--- src/rtl/buffer_ctrl_pkg.sv ---
// buffer_ctrl_pkg: shifter control codes, sequencer state encoding and shared helpers.
`default_nettype none

package buffer_ctrl_pkg;

  localparam logic [3:0] PAD_INIT_1   = 4'd0;
  localparam logic [3:0] PAD_INIT_2   = 4'd1;
  localparam logic [3:0] PAD_UINIT_1  = 4'd2;
  localparam logic [3:0] PAD_UINIT_2  = 4'd3;
  localparam logic [3:0] UPAD_INIT_1  = 4'd4;
  localparam logic [3:0] UPAD_INIT_2  = 4'd5;
  localparam logic [3:0] UPAD_UINIT_1 = 4'd6;
  localparam logic [3:0] UPAD_UINIT_2 = 4'd7;
  localparam logic [3:0] PAD_END_3    = 4'd8;
  localparam logic [3:0] PAD_END_4    = 4'd9;
  localparam logic [3:0] HOLD         = 4'd15;

  localparam logic [7:0] MUX_IDENTITY = 8'b11100100;

  typedef enum logic [2:0] {
    S_IDLE    = 3'd0,
    S_HEAD    = 3'd1,
    S_BODY_LO = 3'd2,
    S_BODY_HI = 3'd3,
    S_END_3   = 3'd4,
    S_END_4   = 3'd5,
    S_FIN     = 3'd6
  } seq_state_t;

  // Shifter code issued by each slot-producing state; HOLD elsewhere.
  function automatic logic [3:0] slot_code(input seq_state_t s, input logic pad);
    case (s)
      S_HEAD:    return pad ? PAD_INIT_1  : UPAD_INIT_1;
      S_BODY_LO: return pad ? PAD_UINIT_1 : UPAD_UINIT_1;
      S_BODY_HI: return pad ? PAD_UINIT_2 : UPAD_UINIT_2;
      S_END_3:   return PAD_END_3;
      S_END_4:   return PAD_END_4;
      default:   return HOLD;
    endcase
  endfunction

endpackage

`default_nettype wire

--- src/rtl/buffer_addr_gen.sv ---
// buffer_addr_gen: row/word counters and address accumulator for buffer_shift_seq.
`default_nettype none

module buffer_addr_gen
  import buffer_ctrl_pkg::*;
#(
  parameter int ADDR_W = 10,
  parameter int LEN_W  = 8
) (
  input  logic              clk,
  input  logic              rst_n,
  input  logic              load,
  input  logic              pad,
  input  logic              word_adv,
  input  logic              row_adv,
  input  logic [LEN_W-1:0]  row_words,
  input  logic [LEN_W-1:0]  num_rows,
  input  logic [ADDR_W-1:0] base_addr,
  input  logic [ADDR_W-1:0] row_stride,
  output logic [ADDR_W-1:0] addr,
  output logic              last_word,
  output logic              last_row,
  output logic              zero_row
);

  logic [LEN_W-1:0]  words_q;
  logic [LEN_W-1:0]  rows_q;
  logic [ADDR_W-1:0] stride_q;
  logic [ADDR_W-1:0] row_base_q;
  logic [LEN_W-1:0]  word_cnt_q;
  logic [LEN_W:0]    row_cnt_q;
  logic [LEN_W:0]    total_rows;
  logic              first_row;

  // Row counter spans the zero rows too, so it needs one extra bit.
  assign total_rows = {1'b0, rows_q} + (pad ? (LEN_W+1)'(2) : (LEN_W+1)'(0));
  assign first_row  = (row_cnt_q == '0);
  assign last_row   = ((row_cnt_q + (LEN_W+1)'(1)) == total_rows);
  assign last_word  = ((word_cnt_q + LEN_W'(1)) == words_q);
  assign zero_row   = pad && (first_row || last_row);
  assign addr       = row_base_q + ADDR_W'(word_cnt_q);

  always_ff @(posedge clk or negedge rst_n) begin
    if (!rst_n) begin
      words_q    <= '0;
      rows_q     <= '0;
      stride_q   <= '0;
      row_base_q <= '0;
      word_cnt_q <= '0;
      row_cnt_q  <= '0;
    end else if (load) begin
      words_q    <= row_words;
      rows_q     <= num_rows;
      stride_q   <= row_stride;
      row_base_q <= base_addr;
      word_cnt_q <= '0;
      row_cnt_q  <= '0;
    end else if (row_adv) begin
      row_cnt_q  <= row_cnt_q + (LEN_W+1)'(1);
      word_cnt_q <= '0;
      // The leading zero row must not consume a stride step.
      if (!zero_row) begin
        row_base_q <= row_base_q + stride_q;
      end
    end else if (word_adv) begin
      word_cnt_q <= word_cnt_q + LEN_W'(1);
    end
  end

endmodule

`default_nettype wire

--- src/rtl/buffer_shift_seq.sv ---
// buffer_shift_seq: issues buffer-RAM reads and aligned shifter codes row by row,
// adding horizontal pad codes and vertical zero rows when pad is set.
`default_nettype none

module buffer_shift_seq
  import buffer_ctrl_pkg::*;
#(
  parameter int X_MAC      = 4,
  parameter int MUXCONTROL = 4,
  parameter int ADDR_W     = 10,
  parameter int LEN_W      = 8
) (
  input  logic                  clk,
  input  logic                  rst_n,
  input  logic                  start,
  input  logic                  pad,
  input  logic [LEN_W-1:0]      row_words,
  input  logic [LEN_W-1:0]      num_rows,
  input  logic [ADDR_W-1:0]     base_addr,
  input  logic [ADDR_W-1:0]     row_stride,
  input  logic [X_MAC*2-1:0]    mux_cfg,
  output logic                  rd_en,
  output logic [ADDR_W-1:0]     rd_addr,
  output logic [MUXCONTROL-1:0] control,
  output logic [X_MAC*2-1:0]    buffermux,
  output logic [X_MAC-1:0]      iszero,
  output logic                  busy,
  output logic                  done
);

  localparam int MW = X_MAC * 2;

  seq_state_t            state_q, state_d;
  logic                  pad_q;
  logic [MW-1:0]         mux_q;
  logic [MUXCONTROL-1:0] control_q;
  logic [X_MAC-1:0]      iszero_q;
  logic                  done_q;
  logic                  accept, empty_job;
  logic                  word_adv, row_adv, row_end, slot, rd_en_d;
  logic                  last_word, last_row, zero_row;

  assign accept    = start && (state_q == S_IDLE);
  assign empty_job = (row_words == '0) || (num_rows == '0);

  buffer_addr_gen #(
    .ADDR_W (ADDR_W),
    .LEN_W  (LEN_W)
  ) u_addr_gen (
    .clk        (clk),
    .rst_n      (rst_n),
    .load       (accept),
    .pad        (pad_q),
    .word_adv   (word_adv),
    .row_adv    (row_adv),
    .row_words  (row_words),
    .num_rows   (num_rows),
    .base_addr  (base_addr),
    .row_stride (row_stride),
    .addr       (rd_addr),
    .last_word  (last_word),
    .last_row   (last_row),
    .zero_row   (zero_row)
  );

  always_ff @(posedge clk or negedge rst_n) begin
    if (!rst_n) state_q <= S_IDLE;
    else        state_q <= state_d;
  end

  always_comb begin
    state_d  = state_q;
    word_adv = 1'b0;
    row_adv  = 1'b0;
    row_end  = 1'b0;
    slot     = 1'b0;
    rd_en_d  = 1'b0;
    case (state_q)
      S_IDLE: begin
        if (accept && !empty_job) state_d = S_HEAD;
      end
      S_HEAD: begin
        slot    = 1'b1;
        rd_en_d = !zero_row;
        if (!last_word) begin
          state_d  = S_BODY_LO;
          word_adv = 1'b1;
        end else if (pad_q) begin
          state_d = S_END_3;
        end else begin
          row_end = 1'b1;
        end
      end
      S_BODY_LO: begin
        slot    = 1'b1;
        rd_en_d = !zero_row;
        state_d = S_BODY_HI;
      end
      S_BODY_HI: begin
        slot = 1'b1;
        if (!last_word) begin
          state_d  = S_BODY_LO;
          word_adv = 1'b1;
        end else if (pad_q) begin
          state_d = S_END_3;
        end else begin
          row_end = 1'b1;
        end
      end
      S_END_3: begin
        slot    = 1'b1;
        state_d = S_END_4;
      end
      S_END_4: begin
        slot    = 1'b1;
        row_end = 1'b1;
      end
      S_FIN:   state_d = S_IDLE;
      default: state_d = S_IDLE;
    endcase
    // Next row's HEAD follows immediately; FIN only after the final row.
    if (row_end) begin
      if (last_row) begin
        state_d = S_FIN;
      end else begin
        state_d = S_HEAD;
        row_adv = 1'b1;
      end
    end
  end

  // Codes lag the read by one cycle so they meet the RAM data at the shifter.
  always_ff @(posedge clk or negedge rst_n) begin
    if (!rst_n) begin
      pad_q     <= 1'b0;
      mux_q     <= MW'(MUX_IDENTITY);
      control_q <= MUXCONTROL'(HOLD);
      iszero_q  <= '0;
      done_q    <= 1'b0;
    end else begin
      if (accept) begin
        pad_q <= pad;
        mux_q <= mux_cfg;
      end
      control_q <= slot ? MUXCONTROL'(slot_code(state_q, pad_q)) : MUXCONTROL'(HOLD);
      iszero_q  <= (slot && zero_row) ? '1 : '0;
      done_q    <= (state_q == S_FIN) || (accept && empty_job);
    end
  end

  assign rd_en     = rd_en_d;
  assign control   = control_q;
  assign buffermux = mux_q;
  assign iszero    = iszero_q;
  assign busy      = (state_q != S_IDLE);
  assign done      = done_q;

endmodule

`default_nettype wire

--- config.mk ---
export PLATFORM = ihp-sg13g2
export DESIGN_NAME = buffer_shift_seq
export DESIGN_NICKNAME = d
export VERILOG_FILES = /design/src/rtl/buffer_ctrl_pkg.sv /design/src/rtl/buffer_addr_gen.sv /design/src/rtl/buffer_shift_seq.sv
export SDC_FILE = /design/constraint.sdc
export NUM_CORES = 1
export LEC_CHECK = 0
export BUFFER_PORTS_ARGS = -buffer_cell sg13g2_buf_2
export CORE_MARGIN = 22
export CORE_UTILIZATION = 40
export DETAILED_ROUTE_END_ITERATION = 8
export GPL_TIMING_DRIVEN = 0
export PLACE_DENSITY_LB_ADDON = 0.2
export SKIP_LAST_GASP = 1
export SLEW_MARGIN = 20
export SYNTH_ARGS = -nofsm -noshare
export SYNTH_HDL_FRONTEND = slang
export SYNTH_HIERARCHICAL = 1
export SYNTH_SLANG_ARGS = --single-unit
export TNS_END_PERCENT = 10
--- constraint.sdc ---
create_clock -name clk -period 5.5 [get_ports clk]
set_input_delay 0.55 -clock clk [delete_from_list [all_inputs] [get_ports clk]]
set_output_delay 0.55 -clock clk [all_outputs]
set_load 0.005 [all_outputs]
# Yosys cells after proc, flatten, opt, wreduce, memory -nomap -nowiden
# Index checks and enable logic that the tools add are counted.
[totals]
input_bits = 48
elab_cells = 81
register_bits = 74
out_inout_bits = 29
[op_classes]
reduce_logical = 22
mux = 30
n_addsub = 5
n_eq_ne = 12
[ops]
columns = ["operator", "count"]
rows = [
  ["$mux W10", 3],
  ["$mux W3", 8],
  ["$mux W8", 3],
  ["$pmux W4 S5", 1],
  ["$mux W9", 2],
  ["$logic_not A8 Y1", 2],
  ["$pmux W3 S5", 1],
  ["$add A10 B10 Y10", 1],
  ["$add A10 B8 Y10", 1],
  ["$add A8 B9 Y9", 1],
  ["$add A9 B1 Y9 const B", 1],
  ["$eq A3 B3 Y1 const B", 3],
  ["$eq A9 B9 Y1", 1],
  ["$logic_not A9 Y1", 1],
  ["$add A8 B1 Y8 const B", 1],
  ["$eq A8 B8 Y1", 1],
  ["$mux W1", 8],
  ["$mux W4", 2],
  ["$eq A3 B2 Y1 const B", 2],
  ["$reduce_bool A3 Y1", 2],
  ["$logic_and A1 B1 Y1", 5],
  ["$reduce_or A5 Y1", 1],
  ["$ne A2 B2 Y1 const B", 2],
  ["$ne A4 B4 Y1 const B", 1],
  ["11 further kinds", 15],
]

# Longest topological paths before layout
# Gate-level depths: netlist of run 1.
[depth]
word_depth = 8
depth_mapped = 18
mapped_depth_nobuf = 15

# Cells and area by module
# Netlist of run 1, hierarchy kept.
[by_module_without_submodules]
columns = ["module", "cells_each", "n_inst", "area_per_inst_um2", "seq_area_each_um2"]
rows = [
  ["buffer_addr_gen", 393, 1, 6388.3, 2596.4],
  ["buffer_shift_seq", 89, 1, 1607.5, 881.8],
]

# Worst setup path before layout of run 1
# Ideal clock, no wire load.
[synth_path]
kind = "flip-flop to output port"
startpoint = "reg u_addr_gen.row_cnt_q[2]"
endpoint = "out rd_en"
t_arrival_ns = 1.560
path_buffers = 3
t_required_ns = 4.950
setup_slack_ns = 3.390
stages_incl_launch_ff = 15
path_cell_list = "dfrbpq_1 > buf_8 > and4_1 > buf_4 > and4_1 > buf_2 > nand2_2 > xnor2_1 > mux2_1 > nor4_2 > nor2b_1 > nor2b_1 > nor2_1 > nor2_1 > and2_1"
[synth_between]
elab_chain_len = 6
word_cells_on_any_way = 7
cone_classes = "1 x add/sub; 1 x eq/ne; 1 x mux; 4 x reduce/logical"
[synth_rtl]
columns = ["element", "line", "source"]
rows = [
  ["start: declaration", "buffer_addr_gen.sv:31", "logic [LEN_W:0] row_cnt_q;"],
  ["start signal: assignment", "buffer_addr_gen.sv:59", "row_cnt_q <= row_cnt_q + (LEN_W+1)'(1);"],
  ["$add A9 B1 Y9", "buffer_addr_gen.sv:38", "assign last_row = ((row_cnt_q + (LEN_W+1)'(1)) == total_rows);"],
  ["$eq A9 B9 Y1", "buffer_addr_gen.sv:38", ""],
  ["named net last_row", "buffer_shift_seq.sv:41", "logic last_word, last_row, zero_row;"],
  ["$logic_or A1 B1 Y1", "buffer_addr_gen.sv:40", "assign zero_row = pad && (first_row || last_row);"],
  ["$logic_and A1 B1 Y1", "buffer_addr_gen.sv:40", ""],
  ["named net zero_row", "buffer_shift_seq.sv:41", ""],
  ["$logic_not A1 Y1", "n/a", ""],
  ["$mux W1", "n/a", ""],
  ["end: declaration", "buffer_shift_seq.sv:22", "output logic rd_en,"],
]
# The timed path passes the listed nets, and every way through them passes these cells.

# Worst setup path in the final report of run 1
# Same ends and word-level chain as after synthesis.

==> results of run 1 <==
-- placed cells by master (no fill, tap or decap), drive strengths merged --
cell type and count:
buf 161, dfrbpq 71, nand2 56, xnor2 40
nor2 39, mux2 38, xor2 35, inv 27
a21oi 24, o21ai 21, nor2b 12, and2 11
nor4 11, nand3 10, or2 10, nor3 9
nand2b 8, a22oi 7, a221oi 7, and3 3
a21o 3, and4 3, nand4 3, or3 2
nand3b 1
-- final cells by class --
type	instances	area (µm²)	share of cell area (%)
buffer	40	461	4.76
clock inverter	9	49.0	0.506
sequential	71	3480	35.9
multi-input combinational	353	3960	40.9
inverter	18	98.0	1.01
clock buffer	17	749	7.74
timing repair buffer	104	893	9.22
-- metrics by stage --
| stage | total power [mW] | std cells |
|---|---|---|
| after global placement | 2.05 | 558 |
| after global routing | 2.86 | 612 |
| after detailed placement | 2.10 | 586 |
| after CTS | 2.73 | 612 |
| after floorplan | 1.80 | 482 |
| final | 2.71 | 612 |
-- path summary, 6_finish.rpt --
check	slack, ps	endpoint
max	2590	rd_en
min	290	buffermux[2]$_DFFE_PN1P_
min reg2reg	290	buffermux[2]$_DFFE_PN1P_
max in group asynchronous	4100	u_addr_gen/word_cnt_q[7]$_DFFE_PN0P_
max reg2reg	2690	u_addr_gen/row_base_q[2]$_DFFE_PN0P_
min in group asynchronous	610	u_addr_gen/rows_q[0]$_DFFE_PN0P_
-- layer usage --
metal   vias up  track usage [%]  wire (µm)
Metal5        -                0          0
Metal4        0                0        338
Metal3       54             9.65       6770
Metal2     1556             16.9       8610
Metal1     1907                -          -
-- sequential cells by signal, summed over array words and instances, names as in the netlist --
register,flops
u_addr_gen/stride_q,10
pad_q,1
u_addr_gen/word_cnt_q,8
done,1
buffermux,8
iszero,1
state_q,3
u_addr_gen/words_q,8
u_addr_gen/row_base_q,10
control,4
u_addr_gen/rows_q,8
u_addr_gen/row_cnt_q,9
-- kinds of logic after synthesis --
group                     synth area share (%)
buffers and inverters                     6.99
and+or+nand+nor                           19.3
muxes                                     8.71
AOI/OAI and AO/OA                         7.87
xor gates and xnor gates                  13.6
DFF                                       43.5
-- power groups by stage --
stage | clock network [mW] | registers, mW | logic [mW]
finish | 0.623 | 1.10 | 0.984
global route | 0.652 | 1.12 | 1.09
CTS | 0.632 | 1.10 | 0.998
detailed placement | 0 | 1.11 | 0.992
global placement | 0 | 1.11 | 0.945
floorplan | 0 | 1.08 | 0.713
-- critical path: stages (launching register included) --
cell and delay (ps):
dfrbpq_1 180, buf_8 70, buf_1 170, and4_1 210, buf_4 110, and4_1 160, buf_2 100, nand2_2 60
xnor2_1 90, mux2_1 190, nor4_2 160, nor2b_1 190, nor2b_1 50, nor2_1 110, nor2_1 60, and2_1 80
buf_2 70
==> flow_summary.toml, run 1 <==
[outcome]
status = "finished, violations left"
violations = "max-fanout violations"

[clock_tree]
htree_levels = 4
hold_buffers = 0
clkSinkCount = 71
cts_tree = "done"
numCtsBuffers = 17
clk_pin_slew_worst_paths_ps = 30
postCtsSetupRepairBufs = 0
cts_buffer_depth = 2
postCtsResizedCells = 0
clock_latency_ps = 290
clockRootBuffer = "buf_8"

[layout]
postLayoutCellArea_mm2 = 0.00969
nets = 653
fillers = 1135
diodes = 0
fin_util_pct = 49.1
area_growth_pct = 21.1
layout-drive-gt1-share_pct = 19.0

[global_routing]
grt.overflow.total = 0
grt_pass1_wl_mm = 24.5
antenna_found_initial = 0
grt_usage_pct = 6.43
first_global_vias = 3564
grt_start_max_net_pins = 17

[timing]
rsz0062_at_grt = "no"
hold_violations = 0
tightest_slew_ps = 380
period_needed_ps = 2910
fin_ws_ps = 2590
setup_viol = 0
slew_viol_final = 0
fin_skew_ps = 4.25
drv_fanout = 1
timing.fmax_mhz = 343
relSlewSlack_pct = 84.8
hold_ws_ps = 288
fin_crit_sh_pct = 53.0
finalSetupTns_ps = 0

[drt]
drc = 0
drt_pre_antenna_iters = 4
drt_wl_total_mm = 15.7
dr.first_iter.drc_count = 146
vias = 3517
vias_per_cell = 5.75
avgRoutedWirePerCell_um = 25.7
antenna_left = 0

[setup_path]
r2r_start = "u_addr_gen/word_cnt_q[0]$_DFFE_PN0P_"
rr_worst_depth = 17
crit_path_end_kind = "output pin"
worstPathArrival_ps = 2360
critical_path_required_ps = 4950
path_class = "flop to output pin"
path_max_fanout = 8
critPathLaunch = "u_addr_gen/row_cnt_q[2]$_DFFE_PN0P_"
startpoint_type = "flop"

[yosys]
synth_common_cells = "dfrbpq_1 (71), nand2_1 (54), xnor2_1 (40)"
synth_cell_types = 35
ys_warn_count = 4
ys.flop_type = "dfrbpq_1"
synth_fp_nets = 530
ys_top_cells_by_area = "dfrbpq_1 (44%), mux2_1 (7.7%), xnor2_1 (7.3%)"
ys_ff_latch = 71
syn-cell-area_mm2 = 0.00800
postSynthCellCount = 482
synth_top_area_share_pct = 43.5
yosysTopAreaCell = "dfrbpq_1"
syn_avg_cell_area_um2 = 16.6
ys_seq_area_share_pct = 43.5
yosysMostFrequentCell = "dfrbpq_1"

[power]
pwr-share-comb_pct = 36.3
power.switching_uw = 745
leakagePower_nw = 695
power_density_mw_per_mm2 = 279
seq_power_share_pct = 40.7
pwr-share-clk_pct = 23.0
ir_worst_vdd_uv = 3270
sw_frac_of_total_pct = 27.5
p_int_mw = 1.96

[floorplan]
dieWidth_um = 185
die_area_mm2 = 0.0344
core_mm2 = 0.0197
dieHeight_um = 185
rows = 37
taps = 0
ios = 77
initial_utilization_pct = 40.5

[hold_path]
min_path_type = "flop to flop"
holdPathStages = 2
hold_start = "buffermux[2]$_DFFE_PN1P_"

[placement]
portBuffers = 76
place_ws_ps = 2710
gp_congestion = 0.518
placed_cell_area_mm2 = 0.00889
place_hpwl_mm = 12.5

[run]
cap_violations = 0
No activity file was read; power rests on OpenSTA's default activity.
==> run 2, diff against run 1 <==
--- a/config.mk
+++ b/config.mk
@@ -5,6 +5,7 @@
 export SDC_FILE = /design/constraint.sdc
 export NUM_CORES = 1
 export LEC_CHECK = 0
+export ABC_AREA = 1
 export BUFFER_PORTS_ARGS = -buffer_cell sg13g2_buf_2
 export CORE_MARGIN = 22
 export CORE_UTILIZATION = 40
==> constraint.sdc (replaced) <==
create_clock -name clk -period 2.5 [get_ports clk]
set_input_delay 0.25 -clock clk [delete_from_list [all_inputs] [get_ports clk]]
set_output_delay 0.25 -clock clk [all_outputs]
set_load 0.005 [all_outputs]
==> flow_summary.toml, run 2 <==
[outcome]
status = "finished, violations left"
violations = "max-fanout violations"

[drt]
antenna_left = 0
drt_pre_antenna_iters = 4
vias_per_cell = 5.36
drt_wl_total_mm = 14.3
vias = 3326
dr.first_iter.drc_count = 116
avgRoutedWirePerCell_um = 23.1
drc = 0

[timing]
slew_viol_final = 0
hold_ws_ps = 55.5
hold_violations = 0
finalSetupTns_ps = 0
period_needed_ps = 2390
rsz0062_at_grt = "yes"
tightest_slew_ps = 300
relSlewSlack_pct = 88.0
fin_skew_ps = 6.34
drv_fanout = 1
timing.fmax_mhz = 418
setup_viol = 0
fin_crit_sh_pct = 95.6

[yosys]
synth-simple-area-share_pct = 18.4
postSynthCellCount = 461
yosysMostFrequentCell = "nand2_1"
synth_mux_area_share_pct = 5.77
ys.flop_type = "dfrbpq_1"
ys_warn_count = 4
synth_top_area_share_pct = 48.1
synth_comb_area_leader = "simple AND/OR/NAND/NOR gates"
synth_fp_nets = 509
synthXorXnorAreaFrac_pct = 12.4
synth_compound_area_share_pct = 9.73
synth_common_cells = "nand2_1 (77), dfrbpq_1 (71), inv_1 (48)"
ys_ff_latch = 71
synth_cell_types = 24
syn_avg_cell_area_um2 = 15.7
ys_top_cells_by_area = "dfrbpq_1 (48%), nand2_1 (7.7%), xnor2_1 (6.8%)"
syn-cell-area_mm2 = 0.00724
yosysTopAreaCell = "dfrbpq_1"
ys_seq_area_share_pct = 48.1

[clock_tree]
clkSinkCount = 71
htree_levels = 4
clockRootBuffer = "buf_4"
hold_buffers = 0
clock_latency_ps = 330
cts_tree = "done"
clk_pin_slew_worst_paths_ps = 30
cts_buffer_depth = 2
numCtsBuffers = 17

[setup_path]
crit_path_end_kind = "flop"
cp_top_family = "buffers and inverters"
path_class = "flop to flop"
crit_cells = 24
worstPathArrival_ps = 2590
crit_path_max_incr_delay_ps = 210
ff2ff_setup_slack_ps = 110
cp-endpoint = "u_addr_gen/word_cnt_q[2]$_DFFE_PN0P_"
critPathLaunch = "u_addr_gen/word_cnt_q[2]$_DFFE_PN0P_"
cpMostUsedCell = "buf_1"
worstPathCellList = "inv_1 > nor3_2 > inv_2 > nor2_2 > inv_2 > nor2_2 > and2_2 > nand2_2 > xor2_1 > xnor2_1 > nor4_2 > buf_1 > buf_1 > buf_1 > buf_1 > buf_1 > buf_1 > buf_1 > buf_1 > nor3_2 > nor2_2 > buf_1 > nand2_1 > o21ai_1"
path_max_fanout = 7
critical_path_required_ps = 2700
path_buf_inv = 12
r2r-end = "u_addr_gen/word_cnt_q[2]$_DFFE_PN0P_"
r2r_start = "u_addr_gen/word_cnt_q[2]$_DFFE_PN0P_"
worst_path_max_delay_cell = "dfrbpq_1"
rr_worst_depth = 24
startpoint_type = "flop"

[global_routing]
grt_usage_pct = 6.35
grt.overflow.total = 0
grt_pass1_wl_mm = 22.4
first_global_vias = 3424
grt_start_max_net_pins = 17
antenna_found_initial = 0

[layout]
stdcell_count = 620
layout_common_cells = "buf_2 (77), nand2_1 (75), dfrbpq_1 (70)"
diodes = 0
fillers = 1057
postLayoutCellArea_mm2 = 0.00890
area_growth_pct = 22.9
largest_registers = "u_addr_gen/row_base_q (10), u_addr_gen/stride_q (10), u_addr_gen/row_cnt_q (9)"
nets = 661
layout-drive-gt1-share_pct = 21.8
final_common_cell = "buf_2"

[floorplan]
dieWidth_um = 178
initial_utilization_pct = 40.7
rows = 35
die_area_mm2 = 0.0319
taps = 0
core_mm2 = 0.0178
ios = 77
dieHeight_um = 178

[power]
power_density_mw_per_mm2 = 263
leakagePower_nw = 600
total_power_mw = 2.34
ir_worst_vdd_uv = 4450

[hold_path]
min_path_type = "primary input to flop"

[placement]
portBuffers = 76
gp_congestion = 0.513
placed_cell_area_mm2 = 0.00807
dp_cells = 557
place_hpwl_mm = 11.2

[run]
cap_violations = 0
run 2: cell type report:
type	instances	area, µm²	share of cell area [%]
Timing Repair Buffer	133	1140	12.8
Inverter	51	298	3.34
Clock inverter	9	49.0	0.551
Sequential cell	71	3480	39.1
Clock buffer	17	392	4.41
Buffer	12	136	1.53
Multi-Input combinational cell	327	3410	38.3
run 2: power breakdown:
part / switching [mW] / internal (mW) / total [mW]
clock: 0.313 / 0.493 / 0.806
sequential: 0 / 1.48 / 1.48
combinational: 0.0266 / 0.0225 / 0.0492
run 2: kinds of logic (layout without fill, tap and decap cells):
| group | after synthesis | in the layout |
|---|---|---|
| buf+inv | 63 | 222 |
| compound gates | 76 | 76 |
| xor+xnor | 62 | 62 |
| simple gates | 166 | 166 |
| flops | 71 | 71 |
| mux | 23 | 23 |
run 2: how the worst min path moves through the flow:
stage / slack, ps / depth (start not counted) / startpoint / end
2_1_floorplan: 270 / 2 / buffermux[2]$_DFFE_PN1P_ / buffermux[2]$_DFFE_PN1P_
3_3_place_gp: 280 / 2 / buffermux[6]$_DFFE_PN1P_ / buffermux[6]$_DFFE_PN1P_
3_5_place_dp: 280 / 2 / buffermux[5]$_DFFE_PN1P_ / buffermux[5]$_DFFE_PN1P_
4_1_cts: 40 / 2 / mux_cfg[2] / buffermux[2]$_DFFE_PN1P_
5_1_grt: 20 / 2 / mux_cfg[5] / buffermux[5]$_DFFE_PN1P_
6_report: 60 / 2 / mux_cfg[7] / buffermux[7]$_DFFE_PN1P_
run 2: repair_timing:
action                                  CTS  global route
pin swaps                                 3            14
hold endpoints to repair                  0             0
setup buffers                            24            20
resized for setup                         8            20
endpoints found under the setup margin   25            28
run 2: per-stage QoR:
stage / worst slack, ps / util, %
6_report: 110 / 50.0
5_1_grt: -79.3 / 50.0
4_1_cts: 4.68 / 49.1
3_5_place_dp: -446 / 45.4
3_3_place_gp: -105 / 44.6
2_1_floorplan: 340 / -
run 2: per-layer routing:
layer | share of wire, % | track usage, % | wire [µm]
Metal2 | 55 | 16.8 | 7840
Metal3 | 42 | 9.51 | 6020
Metal4 | 3.3 | 0 | 472
Metal5 | 0 | 0 | 0
==> run 3, diff against run 2 <==
--- a/config.mk
+++ b/config.mk
@@ -7,11 +7,12 @@
 export LEC_CHECK = 0
 export ABC_AREA = 1
 export BUFFER_PORTS_ARGS = -buffer_cell sg13g2_buf_2
-export CORE_MARGIN = 22
+export CORE_MARGIN = 24
 export CORE_UTILIZATION = 40
 export DETAILED_ROUTE_END_ITERATION = 8
 export GPL_TIMING_DRIVEN = 0
 export PLACE_DENSITY_LB_ADDON = 0.2
+export SKIP_CTS_REPAIR_TIMING = 1
 export SKIP_LAST_GASP = 1
 export SLEW_MARGIN = 20
 export SYNTH_ARGS = -nofsm -noshare
==> flow_summary.toml, run 3 (same netlist as run 2, synthesis figures left out) <==
[outcome]
status = "finished, violations left"
violations = "max-fanout violations"

[timing]
drv_fanout = 1
fin_skew_ps = 3.41
fin_crit_sh_pct = 98.8
slew_viol_final = 0
period_needed_ps = 2470
finalSetupTns_ps = 0
hold_ws_ps = 51.3
setup_viol = 0
rsz0062_at_grt = "yes"
timing.fmax_mhz = 405
relSlewSlack_pct = 86.5
tightest_slew_ps = 338
hold_violations = 0
fin_ws_ps = 31.2

[global_routing]
grt_pass1_wl_mm = 22.2
grt_start_max_net_pins = 17
grt_usage_pct = 6.02
first_global_vias = 3300
grt.overflow.total = 0
antenna_found_initial = 0

[power]
pwr-share-comb_pct = 2.1
power_density_mw_per_mm2 = 263
ir_worst_vdd_uv = 7860
pwr-share-clk_pct = 34.8
p_int_mw = 2.00
leakagePower_nw = 563
seq_power_share_pct = 63.1
sw_frac_of_total_pct = 14.9
total_power_mw = 2.35
power.switching_uw = 351

[setup_path]
crit_path_end_kind = "flop"
critPathLaunch = "u_addr_gen/word_cnt_q[0]$_DFFE_PN0P_"
worst_path_max_delay_cell = "dfrbpq_1"
path_class = "flop to flop"
startpoint_type = "flop"
crit_path_max_incr_delay_ps = 190
path_max_fanout = 4
rr_worst_depth = 30
r2r_start = "u_addr_gen/word_cnt_q[0]$_DFFE_PN0P_"
worstPathArrival_ps = 2680
ff2ff_setup_slack_ps = 30
cp-endpoint = "u_addr_gen/word_cnt_q[7]$_DFFE_PN0P_"
cpMostUsedCell = "buf_1"
r2r-end = "u_addr_gen/word_cnt_q[7]$_DFFE_PN0P_"
critical_path_required_ps = 2710

[layout]
area_growth_pct = 23.6
layout_common_cells = "nand2_1 (76), buf_2 (76), buf_1 (73)"
largest_registers = "u_addr_gen/row_base_q (10), u_addr_gen/stride_q (10), u_addr_gen/row_cnt_q (9)"
postLayoutCellArea_mm2 = 0.00894
fillers = 1023
fin_util_pct = 51.8
nets = 670
layout-drive-gt1-share_pct = 20.7
diodes = 0
stdcell_count = 629

[floorplan]
core_mm2 = 0.0173
ios = 77
die_area_mm2 = 0.0333
initial_utilization_pct = 41.9
dieWidth_um = 182
rows = 34
taps = 0
dieHeight_um = 182

[drt]
wl_metal4_um = 525
drt_wl_total_mm = 15.0
vias = 3444
drc = 0
antenna_left = 0
wl_metal3_mm = 6.81
dr.first_iter.drc_count = 196
avgRoutedWirePerCell_um = 23.9
vias_per_cell = 5.48
metal2Wirelength_mm = 7.69
drt_pre_antenna_iters = 4
highest_layer = "Metal4"

[clock_tree]
htree_levels = 4
clockRootBuffer = "buf_4"
clkSinkCount = 71
clock_latency_ps = 330
cts_buffer_depth = 2
cts_tree = "done"
clk_pin_slew_worst_paths_ps = 30
numCtsBuffers = 17

[placement]
portBuffers = 76
gp_congestion = 0.524
place_ws_ps = -485
placed_cell_area_mm2 = 0.00807
dp_cells = 557
place_hpwl_mm = 11.4

[run]
cap_violations = 0

[hold_path]
min_path_type = "primary input to flop"
run 3: changes by cell type in the layout (fill, tap and decap cells not counted), sizes merged:
cell / before / now
buf: 162 / 171
run 3: worst max-delay path: cells and delay by family, from the launching register on:
family                 cells  cell delay (ps)
AO/OA/AOI/OAI              1               60
XOR/XNOR                   1              120
buffers and inverters     23             1560
flip-flops                 1              190
AND/OR/NAND/NOR            5              440
run 3: how the worst min path moves through the flow:
stage,startpoint,end,slack (ps),cells after the start
floorplan,buffermux[2]$_DFFE_PN1P_,buffermux[2]$_DFFE_PN1P_,270,2
global placement,buffermux[5]$_DFFE_PN1P_,buffermux[5]$_DFFE_PN1P_,280,2
detailed placement,buffermux[5]$_DFFE_PN1P_,buffermux[5]$_DFFE_PN1P_,290,2
CTS,mux_cfg[5],buffermux[5]$_DFFE_PN1P_,40,2
global route,mux_cfg[6],buffermux[6]$_DFFE_PN1P_,20,2
finish,mux_cfg[5],buffermux[5]$_DFFE_PN1P_,50,2
run 3: power by group through the flow:
stage	registers, mW	logic [mW]	clock network, mW
final	1.48	0.0494	0.817
after global routing	1.48	0.0550	0.889
after CTS	1.48	0.0507	0.833
after detailed placement	1.50	0.0504	0
after global placement	1.50	0.0441	0
after floorplan	1.50	0.00261	0
run 3: layout make-up:
cell class | instances | area [µm²] | area share, %
sequential | 71 | 3480 | 38.9
multi-input combinational | 327 | 3400 | 38.0
timing repair buffer | 142 | 1190 | 13.3
clock buffer | 17 | 392 | 4.38
inverter | 51 | 294 | 3.29
buffer | 12 | 136 | 1.52
clock inverter | 9 | 49.0 | 0.548
run 3: metal layers:
layer / vias to the layer above / GRT usage [%]
Metal4: 0 / 0
Metal5: - / 0
Metal3: 80 / 9.83
Metal1: 1857 / -
Metal2: 1507 / 14.8
